<file path="config.mk">
export PLATFORM = asap7
export DESIGN_NAME = mix_columns_seq
export DESIGN_NICKNAME = d
export VERILOG_FILES = /design/src/rtl/mix_columns_seq.sv
export SDC_FILE = /design/constraint.sdc
export NUM_CORES = 1
export LEC_CHECK = 0
export BUFFER_PORTS_ARGS = -buffer_cell BUFx4_ASAP7_75t_R
export CAP_MARGIN = 10
export CORE_UTILIZATION = 59
export CORNER = WC
export CTS_BUF_LIST = BUFx16f_ASAP7_75t_R
export DETAILED_ROUTE_END_ITERATION = 8
export PLACE_DENSITY = 0.84
export SKIP_CTS_REPAIR_TIMING = 1
export SYNTH_ARGS = -nofsm -noshare
export SYNTH_HDL_FRONTEND = slang
export SYNTH_SLANG_ARGS = --single-unit
</file>
<file path="constraint.sdc">
# times in ps, capacitances in fF
create_clock -name clock -period 730 [get_ports clock]
set_clock_uncertainty 10 [all_clocks]
set_input_delay 36.5 -clock clock [delete_from_list [all_inputs] [get_ports clock]]
set_output_delay 36.5 -clock clock [all_outputs]
set_load 2 [all_outputs]
</file>
<file path="src/rtl/mix_columns_seq.sv">
`default_nettype none
// ============================================================================
//  Module      : mix_columns_seq
//  Description : AES MixColumns / InvMixColumns, one column per cycle through
//                a single shared GF(2^8) column multiplier, valid/ready I/O.
//  Revision    : 1.0 - initial release
// ============================================================================
module mix_columns_seq (
    input  logic         clock,
    input  logic         reset,
    input  logic         in_valid,
    output logic         in_ready,
    input  logic [127:0] in_data,
    input  logic         inverse,
    output logic         out_valid,
    input  logic         out_ready,
    output logic [127:0] out_data
);

    typedef enum logic [1:0] {
        S_IDLE    = 2'd0,
        S_COMPUTE = 2'd1,
        S_DONE    = 2'd2
    } fsm_t;

    fsm_t         fsm_q;
    logic [127:0] state_q;
    logic [127:0] state_d;
    logic         mode_q;
    logic [1:0]   col_cnt_q;
    logic         in_ready_q;
    logic         out_valid_q;

    logic [31:0]  w_col_in;
    logic [31:0]  w_col_out;

    function automatic logic [7:0] xtime(input logic [7:0] b);
        return {b[6:0], 1'b0} ^ (b[7] ? 8'h1B : 8'h00);
    endfunction

    // Multiply by a 4-bit constant as a sum of b, 2b, 4b and 8b.
    function automatic logic [7:0] gmul(input logic [7:0] b, input logic [3:0] k);
        logic [7:0] x2;
        logic [7:0] x4;
        logic [7:0] x8;
        x2 = xtime(b);
        x4 = xtime(x2);
        x8 = xtime(x4);
        return ({8{k[0]}} & b) ^ ({8{k[1]}} & x2) ^ ({8{k[2]}} & x4) ^ ({8{k[3]}} & x8);
    endfunction

    // One output byte; callers rotate the column so every row shares this form.
    function automatic logic [7:0] mix_row(input logic [7:0] p, input logic [7:0] q,
                                           input logic [7:0] r, input logic [7:0] s,
                                           input logic inv);
        if (inv)
            return gmul(p, 4'hE) ^ gmul(q, 4'hB) ^ gmul(r, 4'hD) ^ gmul(s, 4'h9);
        else
            return gmul(p, 4'h2) ^ gmul(q, 4'h3) ^ r ^ s;
    endfunction

    function automatic logic [31:0] mix_col(input logic [31:0] c, input logic inv);
        logic [7:0] a0;
        logic [7:0] a1;
        logic [7:0] a2;
        logic [7:0] a3;
        a0 = c[31:24];
        a1 = c[23:16];
        a2 = c[15:8];
        a3 = c[7:0];
        return {mix_row(a0, a1, a2, a3, inv),
                mix_row(a1, a2, a3, a0, inv),
                mix_row(a2, a3, a0, a1, inv),
                mix_row(a3, a0, a1, a2, inv)};
    endfunction

    always_comb begin
        w_col_in = 32'h0;
        case (col_cnt_q)
            2'd0:    w_col_in = state_q[127:96];
            2'd1:    w_col_in = state_q[95:64];
            2'd2:    w_col_in = state_q[63:32];
            default: w_col_in = state_q[31:0];
        endcase
    end

    assign w_col_out = mix_col(w_col_in, mode_q);

    always_comb begin
        state_d = state_q;
        case (col_cnt_q)
            2'd0:    state_d[127:96] = w_col_out;
            2'd1:    state_d[95:64]  = w_col_out;
            2'd2:    state_d[63:32]  = w_col_out;
            default: state_d[31:0]   = w_col_out;
        endcase
    end

    always_ff @(posedge clock) begin
        if (reset) begin
            fsm_q       <= S_IDLE;
            state_q     <= 128'h0;
            mode_q      <= 1'b0;
            col_cnt_q   <= 2'd0;
            in_ready_q  <= 1'b1;
            out_valid_q <= 1'b0;
        end else begin
            case (fsm_q)
                S_IDLE: begin
                    if (in_valid) begin
                        state_q    <= in_data;
                        mode_q     <= inverse;
                        col_cnt_q  <= 2'd0;
                        in_ready_q <= 1'b0;
                        fsm_q      <= S_COMPUTE;
                    end
                end
                S_COMPUTE: begin
                    state_q   <= state_d;
                    col_cnt_q <= col_cnt_q + 2'd1;
                    if (col_cnt_q == 2'd3) begin
                        out_valid_q <= 1'b1;
                        fsm_q       <= S_DONE;
                    end
                end
                S_DONE: begin
                    if (out_ready) begin
                        out_valid_q <= 1'b0;
                        in_ready_q  <= 1'b1;
                        fsm_q       <= S_IDLE;
                    end
                end
                default: begin
                    out_valid_q <= 1'b0;
                    in_ready_q  <= 1'b1;
                    fsm_q       <= S_IDLE;
                end
            endcase
        end
    end

    assign in_ready  = in_ready_q;
    assign out_valid = out_valid_q;
    assign out_data  = state_q;

endmodule
`default_nettype wire
</file>
[Word level (Yosys, flattened, before mapping)]
Cells that the tools add are included.
Storage, ports and cells
  output and inout bits: 130
  word-level logic and storage cells: 136
  flip-flop bits (word level): 135
  input bits: 133
Cells by class
  bitwise operators: 66
  multiplexer cells: 35
  add/subtract/negate cells: 1
  reduce and logical (&&, ||, !) cells: 13
  eq/ne operators: 12
Operators by type and width (count)
  bitwise XOR 8 bit: 57
  case mux 128 bit (2 select lines): 1
  2-to-1 mux 128 bit: 1
  2-to-1 mux 32 bit: 4
  case mux 32 bit (3 select lines): 1
  2-to-1 mux 5 bit: 12
  bitwise XOR 8 x 5 -> 8 bit: 7
  2-to-1 mux 8 bit: 4
  AND reduction 3 bit: 7
  2-to-1 mux 2 bit: 4
  != test 2 bit (second input constant): 4
  == test 2 bit (second input constant): 3
  != test 2 x 1 -> 1 bit (second input constant): 3
  case mux 1 bit (3 select lines): 2
  case mux 2 bit (3 select lines): 1
  == test 2 x 1 -> 1 bit (second input constant): 2
  logical NOT 2 bit: 2
  2-to-1 mux 1 bit: 4
  case mux 2 bit (2 select lines): 1
  AND reduction 2 bit: 2
  OR reduction 3 bit: 1
  adder 2 x 1 -> 2 bit (second input constant): 1
  inverter 1 bit: 2
  nonzero test 2 bit: 1

[Longest topological paths before layout]
Gate-level depths: netlist of run 1.
  depth in word-level cells: 15
  gate-level depth with buffers: 15
  mapped depth without buffers: 10

[Least setup slack after synthesis of run 1]
No wires, ideal clock.
  path kind: reg2reg
  start: reg col_cnt_q[1]
  end: reg state_q[51], in the netlist out_data[51]
  setup time: 29.8 ps
  path slack: 41.6 ps
  required time: 690.2 ps
  data arrival time: 648.6 ps
  cell stages (with the launch flop): 14
  buffers on the path: 3
  period minus slack after synthesis: 688.4 ps
  path through: DFFHQNx1 -> BUFx6f -> BUFx12f -> BUFx6f -> NAND2x1 -> OA211x2 -> NOR2x1 -> XNOR2x2 -> XOR2x2 -> XNOR2x2 -> XOR2x2 -> XNOR2x2 -> AO21x2 -> AOI221x1
Between the ends
  longest elaborated chain between the ends: 13
  elaborated cells between the ends (all ways): 44
  those cells by class: eq/ne (3); mux (14); bitwise (25); reduce/logical (2)
Ends and longest elaborated chain
  start: declaration: RTL line 30  | logic [1:0] col_cnt_q;
  start signal: assignment: RTL line 120  | col_cnt_q <= col_cnt_q + 2'd1;
  == test 2 bit (tied with other cells): RTL line 79, 91
  case mux 32 bit (3 select lines): RTL line 79  | case (col_cnt_q)
  bitwise XOR 8 x 5 -> 8 bit or 2-to-1 mux 5 bit (tied branches): RTL line 38  | return {b[6:0], 1'b0} ^ (b[7] ? 8'h1B : 8'h00);
  2-to-1 mux 5 bit (tied with other cells)
  bitwise XOR 8 x 5 -> 8 bit (tied with other cells)
  bitwise XOR 8 bit (tied with other cells): RTL line 49  | return ({8{k[0]}} & b) ^ ({8{k[1]}} & x2) ^ ({8{k[2]}} & x4) ^ ({8{k[3]}} & x8);
  bitwise XOR 8 bit: RTL line 49
  bitwise XOR 8 bit (3 in series): RTL line 57  | return gmul(p, 4'hE) ^ gmul(q, 4'hB) ^ gmul(r, 4'hD) ^ gmul(s, 4'h9);
  2-to-1 mux 8 bit: RTL line 56  | if (inv)
  2-to-1 mux 32 bit: RTL line 91  | case (col_cnt_q)
  case mux 128 bit (2 select lines): RTL line 108  | case (fsm_q)
  end signal: assignment: RTL line 111  | state_q <= in_data;
  end signal: assignment: RTL line 119  | state_q <= state_d;
  end: declaration: RTL line 27  | logic [127:0] state_q;
Several ways; a longest one is shown, not always the timed one. The select of a mux whose other input is x is not followed.
A chain may end at the register's enable or synchronous reset.

[Final worst setup path of run 1]
  start: reg col_cnt_q[1]
  end: reg state_q[57], in the netlist out_data[57]
Between the ends
  longest elaborated chain between the ends: 13
  elaborated cells between the ends (all ways): 45
  those cells by class: eq/ne (3); mux (15); bitwise (25); reduce/logical (2)
Ends and longest elaborated chain (RTL line)
  == test 2 bit (tied with other cells): 79, 91
  case mux 32 bit (3 select lines): 79
  2-to-1 mux 5 bit or bitwise XOR 8 x 5 -> 8 bit (tied branches): 38
  bitwise XOR 8 x 5 -> 8 bit (tied with other cells): 38
  bitwise XOR 8 bit (tied with other cells): 38
  bitwise XOR 8 bit (tied with other cells): 49
  bitwise XOR 8 bit: 49
  bitwise XOR 8 bit (3 in series): 57
  2-to-1 mux 8 bit: 56
  2-to-1 mux 32 bit: 91
  case mux 128 bit (2 select lines): 108
Several ways; a longest one is shown, not always the timed one. The select of a mux whose other input is x is not followed.

==> flow_summary.json, run 1 <==
{
  "dr_wl_m3_um": 3186,
  "rsz0062_at_grt": "yes",
  "fin_cells": 2031,
  "drt-pass1-iter-count": 4,
  "path_cells": "BUFx12f -> BUFx12f -> AND2x4 -> AO211x2 -> OA211x2 -> OR3x1 -> NAND2x1 -> XNOR2x2 -> XNOR2x2 -> XNOR2x2 -> AOI21x1 -> OA211x2",
  "syn_to_final_growth_pct": 24.27,
  "n_antenna_cell": 0,
  "slowest_delay_ps": 124,
  "hold_ws_ps": -1.154,
  "ys_ff_latch": 135,
  "hp-start": "in_data[58]",
  "drc": 0,
  "slew-limit-headroom_pct": 22.44,
  "via_per_inst": 8.458,
  "hp-class": "input port to register",
  "max_freq_mhz": 1309,
  "wl_um": 6302,
  "r2r_end": "out_data[57]$_SDFFE_PP0P_",
  "synth_top_area_cell": "DFFHQNx1",
  "first_iter_violations": 428,
  "io_buffers": 262,
  "num_io_pins": 263,
  "drtAntennaViolNets": 0,
  "worst-path-buf-inv": 2,
  "hold_violations": 1,
  "num_rows": 68,
  "dp_hpwl_um": 4683,
  "hold_depth": 3,
  "dieArea_um2": 424.2,
  "crit_top_cell": "XNOR2x2",
  "grt_max_degree": 64,
  "synth_nets": 1630,
  "async_flop_share_pct": 0,
  "h-tree-depth": 4,
  "nNetsFinal": 2015,
  "die_x_um": 20.60,
  "peakVddDrop_mv": 3.580,
  "ys_seq_area_share_pct": 19.29,
  "worst-r2r-setup-slack_ps": -34,
  "core_area_um2": 340.1,
  "p_leak_nw": 3210,
  "cts_made_buffers": 17,
  "violations": "negative hold slack, negative setup slack",
  "finalSetupTns_ps": -848.2,
  "crit_required_ps": 780,
  "critPathMaxFanout": 19,
  "synth_top_cells_by_area": "DFFHQNx1 19%, XNOR2x2 17%, AO211x2 9.7%",
  "avgSynthCellArea_um2": 0.1363,
  "dp.cells": 1899,
  "finalSetupViolations": 82,
  "hold_path_end": "out_data[58]$_SDFFE_PP0P_",
  "critical-path-top-delay-family": "compound AO/OA/AOI/OAI gates",
  "synth_top_area_share_pct": 19.29,
  "critPathArrivalTime_ps": 814,
  "clockRootBuffer": "BUFx16f",
  "synth_ff_type": "DFFHQNx1",
  "outcome": "complete, but fails checks",
  "crit-reg2reg-launch": "col_cnt_q[1]$_SDFFE_PP0P_",
  "cap_viol_max_count": 0,
  "wl_per_cell_um": 3.103,
  "grt_pass1_wl_um": 8601,
  "start_util_pct": 60.00,
  "worst_slew_pin_slew_ps": 248.2,
  "clk_pin_slew_worst_paths_ps": 18,
  "wl_m2_um": 1930,
  "layout_worst_path_cycle_share_pct": 104.6,
  "grt_usage_pct": 16.35,
  "worst_setup_path_start_kind": "register",
  "path_class": "register to register",
  "wl_m4_um": 880,
  "clock_path_buffers": 2,
  "crit_path_top_delay_cell": "DFFHQNx3",
  "ys_types": 36,
  "drv_slew": 0,
  "clock_sinks": 135,
  "die_h_um": 20.60,
  "clock_latency_ps": 88,
  "grt_pass1_vias": 15000,
  "cts_tree": "done",
  "yosys_warnings": 1,
  "syn_area_um2": 204.0,
  "synth_cells": 1497,
  "fin_ws_ps": -33.76,
  "vias": 17180,
  "endpoint_kind": "register",
  "reg2reg_depth": 12,
  "place_congestion": 0.6553,
  "power_density_nw_per_um2": 5974,
  "layout-drive-gt1-share_pct": 60.58,
  "timing.final.crit_period_ps": 763.8,
  "grt_overflow": 0
}
-- layout make-up --
class,count,area (um2)
multi-input cells,1056,146.1
fillers,1291,86.49
repair buffers,527,50.16
flip-flops and latches,135,39.44
inverters,144,6.459
clock buffers,18,5.774
well taps,136,3.966
clock inverters,14,1.618
repair inverters,1,0.07290
-- flip-flops by register name (all words and copies together), names as in the netlist --
signal	count
mode_q	1
out_data	128
fsm_q	2
in_ready	1
col_cnt_q	2
out_valid	1
-- Yosys cell counts (all sizes together), types with 48 or more instances --
cell type    n
AO21        97
OR3         48
DFFHQN     135
AOI221      64
AO211       85
INV        144
AOI21       91
BUF        162
OA211      118
AND2        95
NAND2       61
XNOR2      231
-- power by group --
group,switching (W),internal (W)
sequential,0.0000246,0.000205
clock,0.0000889,0.000139
combinational,0.000442,0.000612
total,0.000555,0.000956
-- cell usage in the layout, fill, tap and decap left out, drive strengths merged --
cell and n:
AO21 97, AND2 95, AND3 20, DFFHQN 135, OA211 118, OA21 12, XOR2 38, OA31 2
CKINVDC 2, AOI211 43, AO31 2, AND4 1, AO211 85, OR4 1, NAND3 8, NOR2 17
OAI21 10, AOI21 91, AOI22 1, BUF 545, OR2 2, XNOR2 231, OR3 48, NAND2 61
INV 157, AOI221 64, AO22 2, AO221 7
-- worst register-to-register path, stage delays in order (launching register included) --
cell and delay [ps]:
DFFHQNx3 124, BUFx12f 45, BUFx12f 35, AND2x4 41
AO211x2 47, OA211x2 70, OR3x1 61, NAND2x1 37
XNOR2x2 62, XNOR2x2 44, XNOR2x2 53, AOI21x1 51
OA211x2 60
-- worst max path at each step --
| stage | startpoint | end | depth (start not counted) |
|---|---|---|---|
| after detailed placement | col_cnt_q[0]$_SDFFE_PP0P_ | out_data[25]$_SDFFE_PP0P_ | 11 |
| after floorplan | col_cnt_q[1]$_SDFFE_PP0P_ | out_data[51]$_SDFFE_PP0P_ | 13 |
| final | col_cnt_q[1]$_SDFFE_PP0P_ | out_data[57]$_SDFFE_PP0P_ | 12 |
| after global routing | col_cnt_q[1]$_SDFFE_PP0P_ | out_data[121]$_SDFFE_PP0P_ | 12 |
| after CTS | col_cnt_q[0]$_SDFFE_PP0P_ | out_data[57]$_SDFFE_PP0P_ | 11 |
| after global placement | col_cnt_q[1]$_SDFFE_PP0P_ | out_data[25]$_SDFFE_PP0P_ | 11 |
-- cells by family after synthesis --
logic type	after synthesis	synth area share, %
flip-flops	135	19.29
XOR/XNOR	269	21.28
AO/OA/AOI/OAI	534	38.24
AND/OR/NAND/NOR	253	11.35
buffers and inverters	306	9.846
-- per-layer routing --
metal	GRT usage [%]	share of wire [%]	up-vias
M4	5.218	14	330
M1	-	-	5943
M3	34.34	51	1713
M2	34.73	31	9192
M6	0	0	0
M7	0	0	-
M5	4.982	4.8	0
-- metrics by stage --
stage / util [%] / area (um2) / hold slack (ps) / power (W) / setup slack (ps)
CTS: 71.39 / 242.8 / -8.952 / 0.001467 / -30.75
global placement: 69.21 / 235.4 / 67.29 / 0.001226 / -18.60
finish: 74.57 / 253.6 / -1.154 / 0.001515 / -33.76
global route: 74.57 / 253.6 / -0.09742 / 0.001544 / -37.17
detailed placement: 69.21 / 235.4 / 66.74 / 0.001240 / -23.97
floorplan: - / 204.0 / 46.20 / 0.001048 / 41.60
No activity file was read; power rests on OpenSTA's default activity.
==> run 2: changes to the inputs <==
--- a/config.mk
+++ b/config.mk
@@ -5,13 +5,14 @@
 export SDC_FILE = /design/constraint.sdc
 export NUM_CORES = 1
 export LEC_CHECK = 0
+export ABC_AREA = 1
 export BUFFER_PORTS_ARGS = -buffer_cell BUFx4_ASAP7_75t_R
 export CAP_MARGIN = 10
-export CORE_UTILIZATION = 59
+export CORE_UTILIZATION = 53
 export CORNER = WC
 export CTS_BUF_LIST = BUFx16f_ASAP7_75t_R
 export DETAILED_ROUTE_END_ITERATION = 8
-export PLACE_DENSITY = 0.84
+export PLACE_DENSITY = 0.8
 export SKIP_CTS_REPAIR_TIMING = 1
 export SYNTH_ARGS = -nofsm -noshare
 export SYNTH_HDL_FRONTEND = slang
==> constraint.sdc (replaced) <==
# times in ps, capacitances in fF
create_clock -name clock -period 640 [get_ports clock]
set_clock_uncertainty 10 [all_clocks]
set_input_delay 32 -clock clock [delete_from_list [all_inputs] [get_ports clock]]
set_output_delay 32 -clock clock [all_outputs]
set_load 2 [all_outputs]
==> run 2 against run 1 <==
The run ends with negative setup slack unresolved; largest cell class unchanged; sequential power is 12% higher; area after synthesis is 4.0% lower; wire length is 0.89% lower; die area is 6.2% higher; combinational power is 37% higher; first-iteration DRC count is 52% lower; maximum frequency is 3.2% higher.
==> flow_summary.json, run 2 <==
{
  "layout-drive-gt1-share_pct": 53.34,
  "crit_required_ps": 699,
  "clock_path_buffers": 2,
  "violations": "negative setup slack",
  "crit_path_top_delay_cell": "DFFHQNx2",
  "num_io_pins": 263,
  "clockRootBuffer": "BUFx16f",
  "clock_latency_ps": 86,
  "place_congestion": 0.6434,
  "h-tree-depth": 4,
  "synth_commonest_cells": "277 x AOI21x1, 259 x XOR2x2, 178 x INVx1",
  "finalSetupViolations": 128,
  "avgSynthCellArea_um2": 0.1277,
  "peakVddDrop_mv": 4.315,
  "final_cell_mix": "304 x BUFx2, 277 x AOI21x1, 262 x BUFx4",
  "die_h_um": 21.22,
  "first_iter_violations": 204,
  "vias": 17470,
  "dieArea_um2": 450.3,
  "slew-limit-headroom_pct": 4.236,
  "power_density_nw_per_um2": 7464,
  "clk_pin_slew_worst_paths_ps": 18,
  "worst_slew_pin_slew_ps": 306.4,
  "synth_cells": 1533,
  "wl_per_cell_um": 2.705,
  "dp.cells": 2115,
  "syn_area_um2": 195.8,
  "nFillCells": 1359,
  "largest_reg_flops": 128,
  "synth_top_cells_by_area": "XOR2x2 21%, DFFHQNx1 20%, AOI21x1 17%",
  "rsz0062_at_grt": "yes",
  "grt_pass1_wl_um": 8569,
  "ys_seq_area_share_pct": 20.11,
  "multi_input_area_um2": 143.3,
  "path_cells": "INVx4 -> BUFx12f -> BUFx2 -> NOR3x1 -> NOR2x2 -> NAND2x2 -> XOR2x2 -> XOR2x2 -> BUFx3 -> XOR2x2 -> XOR2x2 -> XNOR2x1 -> OAI22x1 -> NAND2x2 -> AOI21x1",
  "max_freq_mhz": 1351,
  "timing.final.crit_period_ps": 740.4,
  "core_area_um2": 362.3,
  "wl_um": 6246,
  "synth_top_area_share_pct": 21.22,
  "cts_tree": "done",
  "drtAntennaViolNets": 0,
  "syn_to_final_growth_pct": 36.87,
  "drv_slew": 0,
  "synth_ff_type": "DFFHQNx1",
  "nNetsFinal": 2289,
  "yosysMostFrequentCell": "AOI21x1",
  "dp_hpwl_um": 4720,
  "via_per_inst": 7.566,
  "p_leak_nw": 3455,
  "worst_setup_path_start_kind": "register",
  "crit_top_cell": "XOR2x2",
  "n_antenna_cell": 0,
  "grt_usage_pct": 15.33,
  "path_class": "register to register",
  "ys_ff_latch": 135,
  "cap_viol_max_count": 0,
  "final-seq-area_um2": 39.41,
  "yosys_warnings": 1,
  "finalPower_w": 0.002000,
  "fin_cells": 2309,
  "async_flop_share_pct": 0,
  "hold_violations": 0,
  "grt_max_degree": 75,
  "synth_top_area_cell": "XOR2x2",
  "hp-class": "input port to register",
  "ys_types": 39,
  "grt_overflow": 0,
  "layout_worst_path_cycle_share_pct": 115.7,
  "critPathMaxFanout": 15,
  "die_x_um": 21.22,
  "dpl_worst_slack_ps": -107.5,
  "synth_nets": 1666,
  "drc": 0,
  "critPathArrivalTime_ps": 800,
  "endpoint_kind": "register",
  "final_common_cell": "BUFx2",
  "io_buffers": 262,
  "drt-pass1-iter-count": 6,
  "grt_pass1_vias": 15120,
  "cts_made_buffers": 17,
  "num_rows": 70,
  "clock_sinks": 135,
  "outcome": "complete, but fails checks",
  "slowest_delay_ps": 112,
  "start_util_pct": 54.04,
  "fin_ws_ps": -100.4
}
==> run 2: changes by cell type after synthesis, moves of 43 or more <==
cell,previous run,this run
XOR2x2,38,259
OR3x1,48,2
AND2x2,88,18
AOI221x1,64,20
XNOR2x2,212,37
AOI21x1,91,277
OAI21x1,10,66
AO211x2,85,0
NOR2x1,17,77
OA211x2,118,1
AOI211x1,43,0
BUFx2,125,70
==> run 2: worst paths after layout <==
kind                            cells past startpoint                 startpoint                   endpoint  slack, ps
worst max-delay path                               15  col_cnt_q[1]$_SDFFE_PP0P_  out_data[37]$_SDFFE_PP0P_       -100
worst min-delay path                                3                in_data[72]  out_data[72]$_SDFFE_PP0P_          1
worst max register to register                     15  col_cnt_q[1]$_SDFFE_PP0P_  out_data[37]$_SDFFE_PP0P_       -100
worst min register to register                      1      in_ready$_SDFFE_PP1P_      in_ready$_SDFFE_PP1P_         70
==> run 2: kinds of logic after synthesis <==
group,Yosys count,synth area share [%]
xor+xnor,316,26.03
simple gates,235,11.97
compound gates,576,33.74
flops,135,20.11
buf+inv,271,8.154
==> run 2: power by group <==
group | switching (W) | total, W | leakage [nW] | internal (W)
Combinational | 0.000671 | 0.00145 | 2910 | 0.000780
Sequential | 0.0000208 | 0.000258 | 383 | 0.000237
Clock | 0.000105 | 0.000289 | 167 | 0.000183
Total | 0.000797 | 0.00200 | 3450 | 0.00120
==> run 2: through the flow <==
| stage | instance area (um2) | hold WS [ps] | TNS [ps] | util [%] |
|---|---|---|---|---|
| final | 268.0 | 1.058 | -8788 | 73.96 |
| after global routing | 268.0 | 3.391 | -10552 | 73.96 |
| after CTS | 251.7 | -22.01 | -10495 | 69.48 |
| after detailed placement | 242.9 | 69.18 | -9546 | 67.03 |
| after global placement | 242.9 | 67.82 | -8773 | 67.03 |
| after floorplan | 197.2 | 34.89 | -3487 | - |
==> run 2: routing by layer <==
metal  share of wire [%]  track usage, %  vias to the layer above  wire length, um
M7                     0               0                        -                0
M6                     0               0                        0                0
M5                   3.8           3.358                        0              237
M4                    15           5.963                      226              911
M3                    49           30.91                     1509             3085
M2                    32           34.41                     9476             2012
M1                     -               -                     6258                -
==> run 2: layout make-up <==
type                            instances  area share, %
Timing Repair Buffer                  688          23.80
Clock buffer                           21          2.514
Clock inverter                         11         0.7889
Multi-Input combinational cell       1128          53.47
Sequential cell                       135          14.71
Inverter                              186          3.199
Tap cell                              140          1.523
==> run 2: worst max-delay path, delay by kind of cell, from the launching register on <==
kind | cells | cell delay, ps
flip-flops | 1 | 112
AND/OR/NAND/NOR | 4 | 133
XOR/XNOR | 5 | 258
buffers and inverters | 4 | 145
AO/OA/AOI/OAI | 2 | 55
==> run 3: changes to the inputs <==
--- a/config.mk
+++ b/config.mk
@@ -12,6 +12,7 @@
 export CORNER = WC
 export CTS_BUF_LIST = BUFx16f_ASAP7_75t_R
 export DETAILED_ROUTE_END_ITERATION = 8
+export HOLD_SLACK_MARGIN = 8.0
 export PLACE_DENSITY = 0.8
 export SKIP_CTS_REPAIR_TIMING = 1
 export SYNTH_ARGS = -nofsm -noshare
==> run 3 against run 2 <==
The run still ends with negative setup slack unresolved; clock power about the same; hold slack improved by 5.8 ps; critical path depth shrank 1; combinational power about the same; non-clock buffer count up 2; critical path type unchanged.
==> flow_summary.json, run 3 (synthesized netlist as in run 2, its figures left out) <==
{
  "clockRootBuffer": "BUFx16f",
  "core_area_um2": 362.3,
  "drv_slew": 0,
  "fin_area_um2": 268.1,
  "hold_depth": 3,
  "final_cell_mix": "306 x BUFx2, 277 x AOI21x1, 262 x BUFx4",
  "path_class": "register to register",
  "final_common_cell": "BUFx2",
  "outcome": "complete, but fails checks",
  "cts_made_buffers": 17,
  "die_h_um": 21.22,
  "vias": 17360,
  "finalSetupTns_ps": -8599,
  "crit-reg2reg-launch": "col_cnt_q[1]$_SDFFE_PP0P_",
  "crit_path_top_delay_cell": "DFFHQNx2",
  "num_rows": 70,
  "grt_max_degree": 75,
  "layout-drive-gt1-share_pct": 53.39,
  "critPathArrivalTime_ps": 793,
  "violations": "negative setup slack",
  "wl_per_cell_um": 2.697,
  "cts_tree": "done",
  "rsz0062_at_grt": "yes",
  "clock_sinks": 135,
  "grt_usage_pct": 15.33,
  "crit_required_ps": 699,
  "drt-pass1-iter-count": 4,
  "first_iter_violations": 177,
  "crit_top_cell": "XOR2x2",
  "via_per_inst": 7.513,
  "num_io_pins": 263,
  "grt_pass1_vias": 15120,
  "die_x_um": 21.22,
  "place_congestion": 0.6434,
  "max_freq_mhz": 1362,
  "fin_cells": 2311,
  "drc": 0,
  "power_density_nw_per_um2": 7454,
  "slowest_delay_ps": 122,
  "dpl_worst_slack_ps": -107.5,
  "largest_reg_flops": 128,
  "crit_start": "col_cnt_q[1]$_SDFFE_PP0P_",
  "finalSetupViolations": 128,
  "dp_hpwl_um": 4720,
  "nNetsFinal": 2291,
  "clk_pin_slew_worst_paths_ps": 18,
  "slew-limit-headroom_pct": 12.81,
  "wl_um": 6232,
  "hp-start": "in_data[6]",
  "n_antenna_cell": 0,
  "reg2reg_depth": 14,
  "critPathMaxFanout": 7,
  "clock_path_buffers": 2,
  "grt_pass1_wl_um": 8569,
  "layout_worst_path_cycle_share_pct": 114.7,
  "hold_ws_ps": 6.905,
  "worst_setup_path_start_kind": "register",
  "fin_ws_ps": -94.01,
  "hold_violations": 0,
  "dieArea_um2": 450.3,
  "path_cells": "BUFx6f -> BUFx6f -> NOR3x1 -> NOR2x1 -> NAND2x2 -> XOR2x2 -> XOR2x2 -> BUFx3 -> XOR2x2 -> XOR2x2 -> XNOR2x1 -> OAI22x1 -> NAND2x2 -> AOI21x1",
  "nFillCells": 1354,
  "io_buffers": 262,
  "peakVddDrop_mv": 4.308,
  "clock_latency_ps": 86,
  "start_util_pct": 54.04,
  "syn_to_final_growth_pct": 36.94,
  "hp-class": "input port to register",
  "dpl_cell_area_um2": 242.9,
  "endpoint_kind": "register",
  "h-tree-depth": 4,
  "timing.final.crit_period_ps": 734.0,
  "grt_overflow": 0,
  "cap_viol_max_count": 0,
  "p_leak_nw": 3457,
  "dp.cells": 2115,
  "drtAntennaViolNets": 0,
  "worst_slew_pin_slew_ps": 279.0
}
run 3: cell count changes in the layout (fill, tap and decap cells not counted), sizes merged:
cell | previous run | this run
BUF | 709 | 711
run 3: through the flow:
stage	utilization [%]	total power, W
6_report	74.00	0.001999
5_1_grt	74.00	0.002046
4_1_cts	69.48	0.001927
3_5_place_dp	67.03	0.001639
3_3_place_gp	67.03	0.001622
2_1_floorplan	-	0.001345
run 3: final timing paths:
kind                                                  end  slack [ps]
worst max register to register  out_data[37]$_SDFFE_PP0P_         -94
worst min-delay path             out_data[6]$_SDFFE_PP0P_           7
worst max-delay path            out_data[37]$_SDFFE_PP0P_         -94
worst min register to register      in_ready$_SDFFE_PP1P_          70
run 3: layer usage:
metal	track usage (%)	wire, um	part of all wire (%)	up-vias
M1	-	-	-	6262
M2	34.41	1983	32	9348
M3	30.91	3082	49	1527
M4	5.963	928	15	225
M5	3.358	238	3.8	0
M6	0	0	0	0
M7	0	0	0	-
run 3: area by class of cell:
type	count	area [um2]	area share, %
Multi-Input combinational cell	1128	143.3	53.44
Timing Repair Buffer	690	63.92	23.84
Sequential cell	135	39.41	14.70
Inverter	186	8.573	3.197
Clock buffer	21	6.736	2.512
Tap cell	140	4.082	1.523
Clock inverter	11	2.114	0.7885
run 3: worst max-delay path, delay by kind of cell, from the launching register on:
family	cells	cell delay [ps]
buffers and inverters	3	132
AOI/OAI and AO/OA	2	54
and+or+nand+nor	4	134
xor gates and xnor gates	5	258
DFF	1	122
run 3: report_power, final:
part	internal, W	total (W)	switching, W
registers	0.000237	0.000258	0.0000208
clock network	0.000183	0.000288	0.000104
logic	0.000779	0.00145	0.000671
total	0.00120	0.00200	0.000796
